File: src/rtl/shufflebias_pool_if.sv
`default_nettype none
// ============================================================================
// shufflebias_pool_if : control, per-row read and status bundle for shufflebias_pool.
// Rev 1.0
// ============================================================================
`ifndef GRID_LEN
`define GRID_LEN 4
`endif

interface shufflebias_pool_if #(
  parameter int W    = `GRID_LEN,
  parameter int ROWS = `GRID_LEN
);
  logic                     reshuffle;
  logic                     seed_load;
  logic [15:0]              seed;
  logic                     ready;
  logic [ROWS-1:0]          update;
  logic [ROWS*(W+1)-1:0]    rqindex;
  logic [ROWS*W-1:0]        busvalue;
  logic                     perm_error;

  modport master (
    output reshuffle, seed_load, seed, update, rqindex,
    input  ready, busvalue, perm_error
  );

  modport slave (
    input  reshuffle, seed_load, seed, update, rqindex,
    output ready, busvalue, perm_error
  );
endinterface

`default_nettype wire

File: src/rtl/shufflebias_pool.sv
`default_nettype none
// ============================================================================
// shufflebias_pool : ROWS LFSR-driven Fisher-Yates one-hot pools, registered per-row bias buses.
// Optional permutation checker built when SHUFFLEBIAS_CHECK_EN is defined.   Rev 1.0
// ============================================================================
`ifndef GRID_LEN
`define GRID_LEN 4
`endif

module shufflebias_pool #(
  parameter int          W    = `GRID_LEN,
  parameter int          ROWS = `GRID_LEN,
  parameter logic [15:0] SEED = 16'hACE1
) (
  input logic               clock,
  input logic               reset,
  shufflebias_pool_if.slave bus
);

  localparam int          L      = $clog2(W);
  localparam int          LW     = (L < 1) ? 1 : L;
  localparam int          RW     = (ROWS < 2) ? 1 : $clog2(ROWS);
  localparam logic [15:0] TAPS   = 16'hB400;
  localparam logic [LW-1:0] I_TOP  = LW'(W - 1);
  localparam logic [RW-1:0] R_LAST = RW'(ROWS - 1);

  typedef enum logic [0:0] {
    ST_SHUFFLE = 1'b0,
    ST_IDLE    = 1'b1
  } state_t;

  state_t          state_q, state_d;
  logic [RW-1:0]   row_q,   row_d;
  logic [LW-1:0]   idx_q,   idx_d;
  logic [15:0]     lfsr_q,  lfsr_d;
  logic [W-1:0]    pool_q [ROWS][W];
  logic [W-1:0]    pool_d [ROWS][W];

  logic [15:0]     lfsr_step;
  logic [LW-1:0]   draw;
  logic            pools_ready;

  assign lfsr_step   = {1'b0, lfsr_q[15:1]} ^ (lfsr_q[0] ? TAPS : 16'h0000);
  assign draw        = lfsr_q[LW-1:0];
  assign pools_ready = (state_q == ST_IDLE);
  assign bus.ready   = pools_ready;

  always_ff @(posedge clock or posedge reset) begin
    if (reset) begin
      state_q <= ST_SHUFFLE;
      row_q   <= '0;
      idx_q   <= I_TOP;
      lfsr_q  <= SEED;
      for (int r = 0; r < ROWS; r++) begin
        for (int k = 0; k < W; k++) begin
          pool_q[r][k] <= W'(1) << k;
        end
      end
    end else begin
      state_q <= state_d;
      row_q   <= row_d;
      idx_q   <= idx_d;
      lfsr_q  <= lfsr_d;
      pool_q  <= pool_d;
    end
  end

  always_comb begin
    state_d = state_q;
    row_d   = row_q;
    idx_d   = idx_q;
    lfsr_d  = lfsr_q;
    pool_d  = pool_q;
    case (state_q)
      ST_SHUFFLE: begin
        lfsr_d = lfsr_step;
        if (W < 2) begin
          state_d = ST_IDLE;
        end else if (draw <= idx_q) begin
          // Out-of-range draws are rejected and retried so every slot stays uniform.
          pool_d[row_q][idx_q] = pool_q[row_q][draw];
          pool_d[row_q][draw]  = pool_q[row_q][idx_q];
          if (idx_q == LW'(1)) begin
            if (row_q == R_LAST) begin
              state_d = ST_IDLE;
            end else begin
              row_d = row_q + 1'b1;
              idx_d = I_TOP;
            end
          end else begin
            idx_d = idx_q - 1'b1;
          end
        end
      end
      default: begin
        if (bus.seed_load) begin
          lfsr_d = (bus.seed == 16'h0000) ? SEED : bus.seed;
        end
        if (bus.reshuffle) begin
          state_d = ST_SHUFFLE;
          row_d   = '0;
          idx_d   = I_TOP;
        end
      end
    endcase
  end

  for (genvar gr = 0; gr < ROWS; gr++) begin : g_row
    logic [W-1:0] val_q, val_d;

    always_comb begin
      val_d = '0;
      for (int k = 0; k < W; k++) begin
        if (bus.rqindex[gr*(W+1) + k]) begin
          val_d = val_d | pool_q[gr][k];
        end
      end
    end

    always_ff @(posedge clock or posedge reset) begin
      if (reset) begin
        val_q <= '0;
      end else if (bus.update[gr] && pools_ready) begin
        val_q <= val_d;
      end
    end

    assign bus.busvalue[gr*W +: W] = val_q;
  end

`ifdef SHUFFLEBIAS_CHECK_EN
  logic         perm_err_q;
  logic         perm_bad;
  logic [W-1:0] cover_acc;

  always_comb begin
    perm_bad  = 1'b0;
    cover_acc = '0;
    for (int r = 0; r < ROWS; r++) begin
      cover_acc = '0;
      for (int k = 0; k < W; k++) begin
        cover_acc = cover_acc | pool_q[r][k];
        if ((pool_q[r][k] == '0) || ((pool_q[r][k] & (pool_q[r][k] - 1'b1)) != '0)) begin
          perm_bad = 1'b1;
        end
      end
      if (cover_acc != '1) begin
        perm_bad = 1'b1;
      end
    end
  end

  always_ff @(posedge clock or posedge reset) begin
    if (reset) begin
      perm_err_q <= 1'b0;
    end else if (perm_bad) begin
      perm_err_q <= 1'b1;
    end
  end

  assign bus.perm_error = perm_err_q;
`else
  assign bus.perm_error = 1'b0;
`endif

endmodule

`default_nettype wire

File: src/flat_wrapper.sv
// flat-port wrapper written by rule: the top's interface ports become plain ports
module shufflebias_pool_flat 
#(
  parameter int          W    = `GRID_LEN,
  parameter int          ROWS = `GRID_LEN,
  parameter logic [15:0] SEED = 16'hACE1
)
  (clock, reset, bus_reshuffle, bus_seed_load, bus_seed, bus_update, bus_rqindex, bus_ready, bus_busvalue, bus_perm_error);
  shufflebias_pool_if #(.W(W), .ROWS(ROWS)) bus_i ();
  input logic clock;
  input logic reset;
  input wire logic [$bits(bus_i.reshuffle)-1:0] bus_reshuffle;
  input wire logic [$bits(bus_i.seed_load)-1:0] bus_seed_load;
  input wire logic [$bits(bus_i.seed)-1:0] bus_seed;
  input wire logic [$bits(bus_i.update)-1:0] bus_update;
  input wire logic [$bits(bus_i.rqindex)-1:0] bus_rqindex;
  output wire logic [$bits(bus_i.ready)-1:0] bus_ready;
  output wire logic [$bits(bus_i.busvalue)-1:0] bus_busvalue;
  output wire logic [$bits(bus_i.perm_error)-1:0] bus_perm_error;
  assign bus_i.reshuffle = bus_reshuffle;
  assign bus_i.seed_load = bus_seed_load;
  assign bus_i.seed = bus_seed;
  assign bus_i.update = bus_update;
  assign bus_i.rqindex = bus_rqindex;
  assign bus_ready = bus_i.ready;
  assign bus_busvalue = bus_i.busvalue;
  assign bus_perm_error = bus_i.perm_error;
  shufflebias_pool #(.W(W), .ROWS(ROWS), .SEED(SEED)) u_core (.clock(clock), .reset(reset), .bus(bus_i));
endmodule
File: config.mk
export PLATFORM = asap7
export DESIGN_NAME = shufflebias_pool_flat
export DESIGN_NICKNAME = d
export VERILOG_FILES = /design/src/rtl/shufflebias_pool_if.sv /design/src/rtl/shufflebias_pool.sv /design/src/flat_wrapper.sv
export SDC_FILE = /design/constraint.sdc
export NUM_CORES = 1
export LEC_CHECK = 0
export ABC_AREA = 1
export BUFFER_PORTS_ARGS = -buffer_cell BUFx2_ASAP7_75t_R
export CAP_MARGIN = 20
export CORE_MARGIN = 0.75
export CORE_UTILIZATION = 45
export CORNER = BC
export DETAILED_ROUTE_END_ITERATION = 7
export PLACE_DENSITY = 0.67
export SLEW_MARGIN = 10
export SYNTH_ARGS = -nofsm -noshare
export SYNTH_HDL_FRONTEND = slang
export SYNTH_SLANG_ARGS = --single-unit
export TNS_END_PERCENT = 1
File: constraint.sdc
# times in ps, capacitances in fF
create_clock -name clock -period 370 [get_ports clock]
set_clock_uncertainty 5 [all_clocks]
set_input_delay 111 -clock clock [delete_from_list [all_inputs] [get_ports clock]]
set_output_delay 111 -clock clock [all_outputs]
set_load 5 [all_outputs]
File: asap7_excerpts/config.mk
# From asap7/config.mk (excerpt)
# A value set with ?= is a default, which the design's own settings replace.
export DONT_USE_CELLS          = *x1p*_ASAP7* *xp*_ASAP7*
export DONT_USE_CELLS          += SDF* ICG*
export PLACE_DENSITY ?= 0.60
export MIN_ROUTING_LAYER       ?= M2
export MIN_CLK_ROUTING_LAYER   ?= M4
export MAX_ROUTING_LAYER       ?= M7
File: asap7_excerpts/tech.lef
# From asap7/lef/asap7_tech_1x_201209.lef (excerpt)
LAYER M2
  TYPE ROUTING ;
  DIRECTION HORIZONTAL ;
  WIDTH 0.018 ;
  PITCH 0.045 0.036 ;
END M2
LAYER M3
  TYPE ROUTING ;
  DIRECTION VERTICAL ;
  PITCH 0.036 ;
  WIDTH 0.018 ;
END M3
LAYER M4
  TYPE ROUTING ;
  DIRECTION HORIZONTAL ;
  PITCH 0.048 ;
  WIDTH 0.024 ;
END M4
LAYER M5
  TYPE ROUTING ;
  DIRECTION VERTICAL ;
  PITCH 0.048 ;
  WIDTH 0.024 ;
END M5
LAYER M6
  TYPE ROUTING ;
  DIRECTION HORIZONTAL ;
  PITCH 0.064 ;
  WIDTH 0.032 ;
END M6
LAYER M7
  TYPE ROUTING ;
  DIRECTION VERTICAL ;
  PITCH 0.064 ;
  WIDTH 0.032 ;
  TYPE ROUTING ;
  DIRECTION VERTICAL ;
END M7
# From asap7/lef/asap7sc7p5t_28_R_1x_220121a.lef (excerpt)
SITE asap7sc7p5t
  CLASS CORE ;
  SIZE 0.054 BY 0.270 ;
END asap7sc7p5t
File: asap7_excerpts/setRC.tcl
# From asap7/setRC.tcl (excerpt)
# Resistance in kohm and capacitance in fF, per um of wire. Final timing uses extracted values instead.
set_layer_rc -layer M2 -resistance 4.62311E-02 -capacitance 1.84542E-01
set_layer_rc -layer M3 -resistance 3.63251E-02 -capacitance 1.53955E-01
set_layer_rc -layer M4 -resistance 2.03083E-02 -capacitance 1.89434E-01
set_layer_rc -layer M5 -resistance 1.93005E-02 -capacitance 1.71593E-01
set_layer_rc -layer M6 -resistance 1.18619E-02 -capacitance 1.76146E-01
set_layer_rc -layer M7 -resistance 1.25311E-02 -capacitance 1.47030E-01
set_wire_rc -signal -resistance 3.23151E-02 -capacitance 1.73323E-01
set_wire_rc -clock -resistance 5.13971E-02 -capacitance 1.44549E-01
File: asap7_excerpts/cells.lib
/* Excerpt of the cell library that the flow read, with its values unchanged. It holds, for a
   selection of cell families, the type with the most instances after synthesis. It also covers part
   of the worst setup path after synthesis. Some of that path's arcs have their delay table, in
   full. Units and nominal conditions, the same in each file, are given once. Everything else is
   left out. */
/* asap7/lib/NLDM/asap7sc7p5t_AO_RVT_FF_nldm_211120.lib.gz */
library (asap7sc7p5t_AO_RVT_FF_nldm_211120) {
  delay_model : table_lookup;
  capacitive_load_unit (1,ff);
  leakage_power_unit : "1pW";
  time_unit : "1ps";
  voltage_unit : "1V";
  input_threshold_pct_fall : 50;
  input_threshold_pct_rise : 50;
  nom_temperature : 0;
  nom_voltage : 0.77;
  output_threshold_pct_fall : 50;
  output_threshold_pct_rise : 50;
  slew_lower_threshold_pct_fall : 10;
  slew_lower_threshold_pct_rise : 10;
  slew_upper_threshold_pct_fall : 90;
  slew_upper_threshold_pct_rise : 90;
  operating_conditions (PVT_0P77V_0C) {
    process : 1;
    temperature : 0;
    voltage : 0.77;
  }
  cell (AOI21x1_ASAP7_75t_R) {
    area : 0.11664;
    leakage_power () {
      value : 80.7926;
    }
    pin (Y) {
      direction : output;
      function : "(!A1 * !B) + (!A2 * !B)";
      max_capacitance : 23.04;
    }
    pin (A1) {
      direction : input;
      capacitance : 1.23979;
    }
    pin (A2) {
      direction : input;
      capacitance : 1.08977;
    }
    pin (B) {
      direction : input;
      capacitance : 1.24162;
    }
  }
}
/* asap7/lib/NLDM/asap7sc7p5t_INVBUF_RVT_FF_nldm_220122.lib.gz */
library (asap7sc7p5t_INVBUF_RVT_FF_nldm_211120) {
  lu_table_template (delay_template_7x7_x1) {
    variable_1 : input_net_transition;
    variable_2 : total_output_net_capacitance;
  }
  cell (BUFx2_ASAP7_75t_R) {
    area : 0.0729;
    pin (Y) {
      direction : output;
      function : "A";
      max_capacitance : 92.16;
      timing () {
        related_pin : "A";
        timing_sense : positive_unate;
        timing_type : combinational;
        cell_rise (delay_template_7x7_x1) {
          index_1 ("5, 10, 20, 40, 80, 160, 320");
          index_2 ("1.44, 2.88, 5.76, 11.52, 23.04, 46.08, 92.16");
          values ( \
            "12.833, 15.1458, 19.2469, 27.0069, 42.2618, 72.6543, 133.354", \
            "14.375, 16.6819, 20.7855, 28.5441, 43.7948, 74.1835, 134.892", \
            "17.1077, 19.4002, 23.4934, 31.2509, 46.5124, 76.8973, 137.61", \
            "20.8177, 23.184, 27.2907, 35.1222, 50.3904, 80.7705, 141.482", \
            "25.6039, 28.1015, 32.3042, 40.0777, 55.4388, 85.8452, 146.558", \
            "31.6728, 34.398, 38.8072, 46.5747, 61.8341, 92.0182, 152.527", \
            "38.4882, 41.6179, 46.4592, 54.3858, 69.8277, 100.137, 160.306" \
          );
        }
      }
    }
    pin (A) {
      direction : input;
      capacitance : 0.577042;
    }
  }
  cell (INVx1_ASAP7_75t_R) {
    area : 0.04374;
    leakage_power () {
      value : 32.6162;
    }
    pin (Y) {
      direction : output;
      function : "!A";
      max_capacitance : 46.08;
      timing () {
        related_pin : "A";
        timing_sense : negative_unate;
        timing_type : combinational;
        cell_rise (delay_template_7x7_x1) {
          index_1 ("5, 10, 20, 40, 80, 160, 320");
          index_2 ("0.72, 1.44, 2.88, 5.76, 11.52, 23.04, 46.08");
          values ( \
            "5.14806, 7.10554, 10.9386, 18.4988, 33.611, 63.8098, 124.057", \
            "6.61307, 8.77241, 12.5882, 20.1878, 35.2695, 65.3812, 125.717", \
            "8.68634, 11.5546, 16.0743, 23.6779, 38.7117, 68.7532, 129.057", \
            "11.5826, 15.3862, 21.4407, 30.6086, 45.8807, 76.0423, 136.01", \
            "15.5679, 20.7902, 28.861, 41.2033, 59.6935, 89.9615, 149.886", \
            "21.3729, 28.3053, 39.0587, 55.8996, 80.5968, 117.616, 178.899", \
            "30.1036, 39.2435, 53.6985, 75.924, 109.691, 159.007, 233.942" \
          );
        }
      }
    }
    pin (A) {
      direction : input;
      capacitance : 0.683716;
    }
  }
}
/* asap7/lib/NLDM/asap7sc7p5t_SIMPLE_RVT_FF_nldm_211120.lib.gz */
library (asap7sc7p5t_SIMPLE_RVT_FF_nldm_250407) {
  cell (NAND2x1_ASAP7_75t_R) {
    area : 0.08748;
    cell_leakage_power : 73.0228;
    leakage_power () {
      value : 73.0228;
    }
    pin (Y) {
      direction : output;
      function : "(!A) + (!B)";
      max_capacitance : 46.08;
    }
    pin (A) {
      direction : input;
      capacitance : 1.07898;
    }
    pin (B) {
      direction : input;
      capacitance : 1.08055;
    }
  }
  cell (NOR2x1_ASAP7_75t_R) {
    area : 0.08748;
    cell_leakage_power : 45.8729;
    leakage_power () {
      value : 45.8729;
    }
    pin (Y) {
      direction : output;
      function : "(!A * !B)";
      max_capacitance : 46.08;
    }
    pin (A) {
      direction : input;
      capacitance : 1.08944;
    }
    pin (B) {
      direction : input;
      capacitance : 1.10419;
    }
  }
}
/* asap7/lib/NLDM/asap7sc7p5t_SEQ_RVT_FF_nldm_220123.lib */
library (asap7sc7p5t_SEQ_RVT_FF_nldm_220123) {
  cell (DFFASRHQNx1_ASAP7_75t_R) {
    area : 0.37908;
    leakage_power () {
      value : 190.671;
    }
    pin (QN) {
      direction : output;
      function : "IQN";
      max_capacitance : 46.08;
    }
    pin (CLK) {
      direction : input;
      capacitance : 0.503152;
    }
    pin (D) {
      direction : input;
      capacitance : 0.623429;
    }
    pin (RESETN) {
      direction : input;
      capacitance : 0.802909;
    }
    pin (SETN) {
      direction : input;
      capacitance : 1.16446;
    }
    ff (IQN,IQNN) {
      clear : "!SETN";
      clocked_on : "CLK";
      next_state : "!D";
      preset : "!RESETN";
    }
  }
}
# --- Use of the excerpt's cells after synthesis ---
synth_cells_by_type:
  columns: ["lib_cell", "n", "area_um2"]
  rows:
  - ["AOI21x1", 150, 17.496]
  - ["INVx1", 131, 5.730]
  - ["NOR2x1", 130, 11.372]
  - ["DFFASRHQNx1", 101, 38.287]
  - ["NAND2x1", 96, 8.398]
  - ["BUFx2", 6, 0.437]
  - ["other types (24)", 285, 31.828]
  - ["all cells", 899, 113.549]

# --- Worst setup path after synthesis, arc by arc ---
# OpenSTA, ideal clock, no wires.
synth_launch:
  kind: "register to output"
  launch_clk_at_ps: 0.0
synth_arcs:
  columns: ["lib_cell", "arc", "edges", "in_slew_ps", "fanout", "load_fF", "cell_delay_ps", "out_arrival_ps"]
  rows:
  - ["DFFASRHQNx1", "CLK to QN", "rise to fall", 0.0, 5, 4.07, 49.2, 49.2]
  - ["INVx1", "A to Y", "fall to rise", 32.5, 3, 3.18, 20.3, 69.5]
  - ["BUFx2", "A to Y", "rise to rise", 26.2, 10, 7.15, 26.5, 96.1]
  - ["BUFx2", "A to Y", "rise to rise", 24.4, 10, 13.50, 34.7, 130.8]
synth_capture:
  arrival_time_ps: 130.8
  required_ps: 254.0
  path_slack_ps: 123.2

==> flow_summary.rst <==
.. list-table::
   :header-rows: 1

   * - Metric
     - Value
   * - Sinks on Clock Net
     - 101
   * - Sequential cell fraction of total power
     - 0.279
   * - Maximum number of pins on one net before global-route repair
     - 32
   * - Share of the clock period used by the worst path after layout
     - 0.788
   * - Part of the power in combinational logic
     - 0.654
   * - Sw frac
     - 0.545
   * - Area growth, synth to finish
     - 9.75%
   * - Number of slew-limit violations in the final report
     - 0
   * - Sum Neg Setup Slack
     - 0 ps
   * - Post-synthesis area per instance
     - 0.126 sq um
   * - Internal power contribution
     - 0.00154 W
   * - DRT iter0 DRCs
     - 129
   * - 1st-pass router iterations
     - 4
   * - H-tree level count
     - 3
   * - Die footprint
     - 302 sq um
   * - Startpoint Class
     - flop
   * - Core area
     - 249 sq um
   * - M2 wire length
     - 1030 um
   * - Final Hold Violating Endpoints
     - 0
   * - All-layer global routing usage
     - 0.107
   * - Number of setup buffers added after CTS
     - 0
   * - Distinct cells, synth
     - 30
   * - Measured slew at the worst slew-check pin
     - 135 ps
   * - Number of max-capacitance violations reported
     - 0
   * - Total of warnings raised by yosys
     - 1
   * - Portion of the post-synthesis area used by sequential elements
     - 0.337
   * - Gates resized, CTS repair
     - 0
   * - Flops & latches, synth
     - 101
   * - Setup repair after global routing missed its margin
     - no
   * - Diodes inserted
     - 0
   * - Number of rows created at floorplan
     - 58
   * - Final setup violation count
     - 0
   * - Port Buffer Count
     - 56
   * - Pwr per Cell Area
     - 27,100 nW/um^2
   * - Drt drc
     - 0
   * - Via count of the first global-routing pass
     - 7,548
   * - Top cells by area, synth
     - DFFASRHQNx1 (34%), AOI21x1 (15%), NOR2x1 (10%), NAND2x1 (7.4%), OAI21x1 (5.4%)
   * - Portion of total power attributed to the clock network
     - 0.067
   * - Synth top cells by count
     - AOI21x1 (150), INVx1 (131), NOR2x1 (130)
   * - Achievable Freq
     - 3430 MHz
   * - Portion of synthesized cell area occupied by the leading cell type
     - 0.337
   * - Detailed-route wire length per cell
     - 2.22 um
   * - Area of the mapped netlist
     - 114 sq um
   * - Post-detailed-route count of antenna-violating nets
     - 0
   * - Total length of routed M3 wires
     - 1290 um
   * - Critical path fanouts, max
     - 15
   * - Leak
     - 57.7 nW
   * - Relative max-transition margin
     - 0.578
   * - Core occupancy in the finished layout
     - 0.501
   * - Clock latency on the worst-skew pair
     - 52 ps
   * - Data required time at the worst endpoint
     - 402 ps
   * - Die extent in x
     - 17.4 um
   * - Cell with the most instances after synthesis
     - AOI21x1
   * - HPWL after DPL
     - 1980 um
   * - Crit. End Element
     - flop
   * - Post-synthesis instance total
     - 899
   * - Leading area contributor after synthesis
     - DFFASRHQNx1
   * - Initial core utilization
     - 0.457
   * - Leftover overflow at the end of global routing
     - 0
   * - Layout cell share with drive strength beyond 1
     - 0.177
   * - Hold buffer count at cts
     - 0
   * - Worst-path clk slew
     - 23 ps
   * - Commonest register cell after synthesis
     - DFFASRHQNx1
   * - Reported net switching power
     - 0.00184 W
   * - Via count of the routed design
     - 8,179
   * - Category of the most critical setup path
     - reg -> reg
   * - Post-route minimum period
     - 291 ps
   * - Chip Height
     - 17.4 um
   * - Fin nets
     - 1,097
   * - M4 routed wirelength
     - 245 um
   * - Result of the run
     - complete, no violations
   * - Post-detailed-route via-to-cell ratio
     - 6.97
   * - Top Ports
     - 62
   * - Arrival @ worst endpoint
     - 324 ps
   * - Clock Tree Root
     - BUFx4
   * - Peak supply drop
     - 7960 uV
   * - Wire length of the first global-routing pass
     - 4030 um
   * - Worst min-delay path category
     - reg -> reg
   * - Clock tree from TritonCTS
     - done
   * - Wire length reported by the detailed router
     - 2600 um
   * - Max Buffers Root-to-Sink
     - 2
   * - Async set-or-reset flop fraction in the synthesized netlist
     - 1.00
   * - Routability-driven placement congestion ratio
     - 0.607
   * - Cts bufs inserted
     - 9
-- cells by family after synthesis --
| kind of cell | after synthesis | share of synthesized area |
|---|---|---|
| AO/OA/AOI/OAI | 295 | 0.301 |
| other | 2 | 0.000770 |
| adder cells (fa/ha/maj) | 1 | 0.00116 |
| XOR/XNOR | 2 | 0.00282 |
| AND/OR/NAND/NOR | 329 | 0.268 |
| flip-flops | 101 | 0.337 |
| buffers and inverters | 169 | 0.0885 |
-- cells in the final DEF, fill, tap and decap left out, drive strengths merged --
cell / instances
AOI21: 150
INV: 148
NOR2: 143
NAND2: 108
DFFASRHQN: 101
TIEHI: 101
BUF: 79
AND2: 60
OAI21: 53
AO21: 42
AO221: 24
AO22: 22
AND3: 10
OR4: 6
OR5: 2
AOI22: 2
XNOR2: 2
OA21: 2
MAJ: 1
TIELO: 1
-- stage by stage --
stage / setup slack, ps / power [W] / instances / instance area, sq um / hold slack, ps
CTS: 80.4 / 0.00338 / 1173 / 125 / 47.6
finish: 78.6 / 0.00338 / 1173 / 125 / 47.6
global placement: 87.1 / 0.00314 / 1158 / 123 / 46.3
detailed placement: 84.1 / 0.00316 / 1158 / 123 / 47.2
global route: 68.7 / 0.00350 / 1173 / 125 / 49.3
floorplan: 105 / 0.00293 / 999 / 118 / 42.6
-- per-layer routing --
| metal | vias to the layer above | global-route usage | share of wire |
|---|---|---|---|
| M1 | 3130 | - | - |
| M2 | 4543 | 0.266 | 0.40 |
| M3 | 467 | 0.216 | 0.50 |
| M4 | 39 | 0.0255 | 0.094 |
| M5 | 0 | 0.0140 | 0.012 |
| M6 | 0 | 0 | 0 |
| M7 | - | 0 | 0 |
-- worst paths after layout --
path                                               startpoint                            end  slack, ps  cells past startpoint
worst min-delay path            u_core.pool_q[47]$_DFFE_PP0P_  u_core.pool_q[47]$_DFFE_PP0P_         48                      3
worst max-delay path              u_core.idx_q[0]$_DFFE_PP1P_  u_core.pool_q[46]$_DFFE_PP0P_         79                      8
min in group asynchronous                               reset  u_core.pool_q[26]$_DFFE_PP0P_         74                      2
worst min register to register  u_core.pool_q[47]$_DFFE_PP0P_  u_core.pool_q[47]$_DFFE_PP0P_         48                      3
max in group asynchronous                               reset  u_core.pool_q[34]$_DFFE_PP0P_        194                      4
worst max register to register    u_core.idx_q[0]$_DFFE_PP1P_  u_core.pool_q[46]$_DFFE_PP0P_         79                      8
-- registers in the layout, indices dropped and copies added, names as in the netlist --
register            cells
u_core.row_q            2
u_core.bus.ready        1
u_core.idx_q            2
u_core.lfsr_q          16
u_core.g_row.val_q     16
u_core.pool_q          64
-- area by class of cell --
class / instances / area, sq um
Clock buffer: 10 / 1.09
Clock inverter: 5 / 0.423
Fill cell: 1407 / 124
Inverter: 143 / 6.50
Multi-Input combinational cell: 627 / 65.1
Sequential cell: 101 / 38.3
Tap cell: 116 / 3.38
Tie cell: 102 / 4.46
Timing Repair Buffer: 69 / 5.34
-- power groups by stage --
stage / Sequential, W / Combinational [W] / Clock [W]
after floorplan: 0.000899 / 0.00203 / 0
after global placement: 0.000953 / 0.00219 / 0
after detailed placement: 0.000953 / 0.00220 / 0
after CTS: 0.000941 / 0.00221 / 0.000228
after global routing: 0.000957 / 0.00231 / 0.000239
final: 0.000942 / 0.00221 / 0.000226
-- critical path, cell delays in order (launching register included) --
cell and delay [ps]:
DFFASRHQNx1 66, INVx2 18, NOR2x1 9, MAJx2 27, NOR2x2 42, INVx2 35
NOR2x1 42, NOR2x1 17, AOI21x1 12
(Power assumes the default switching activity.)
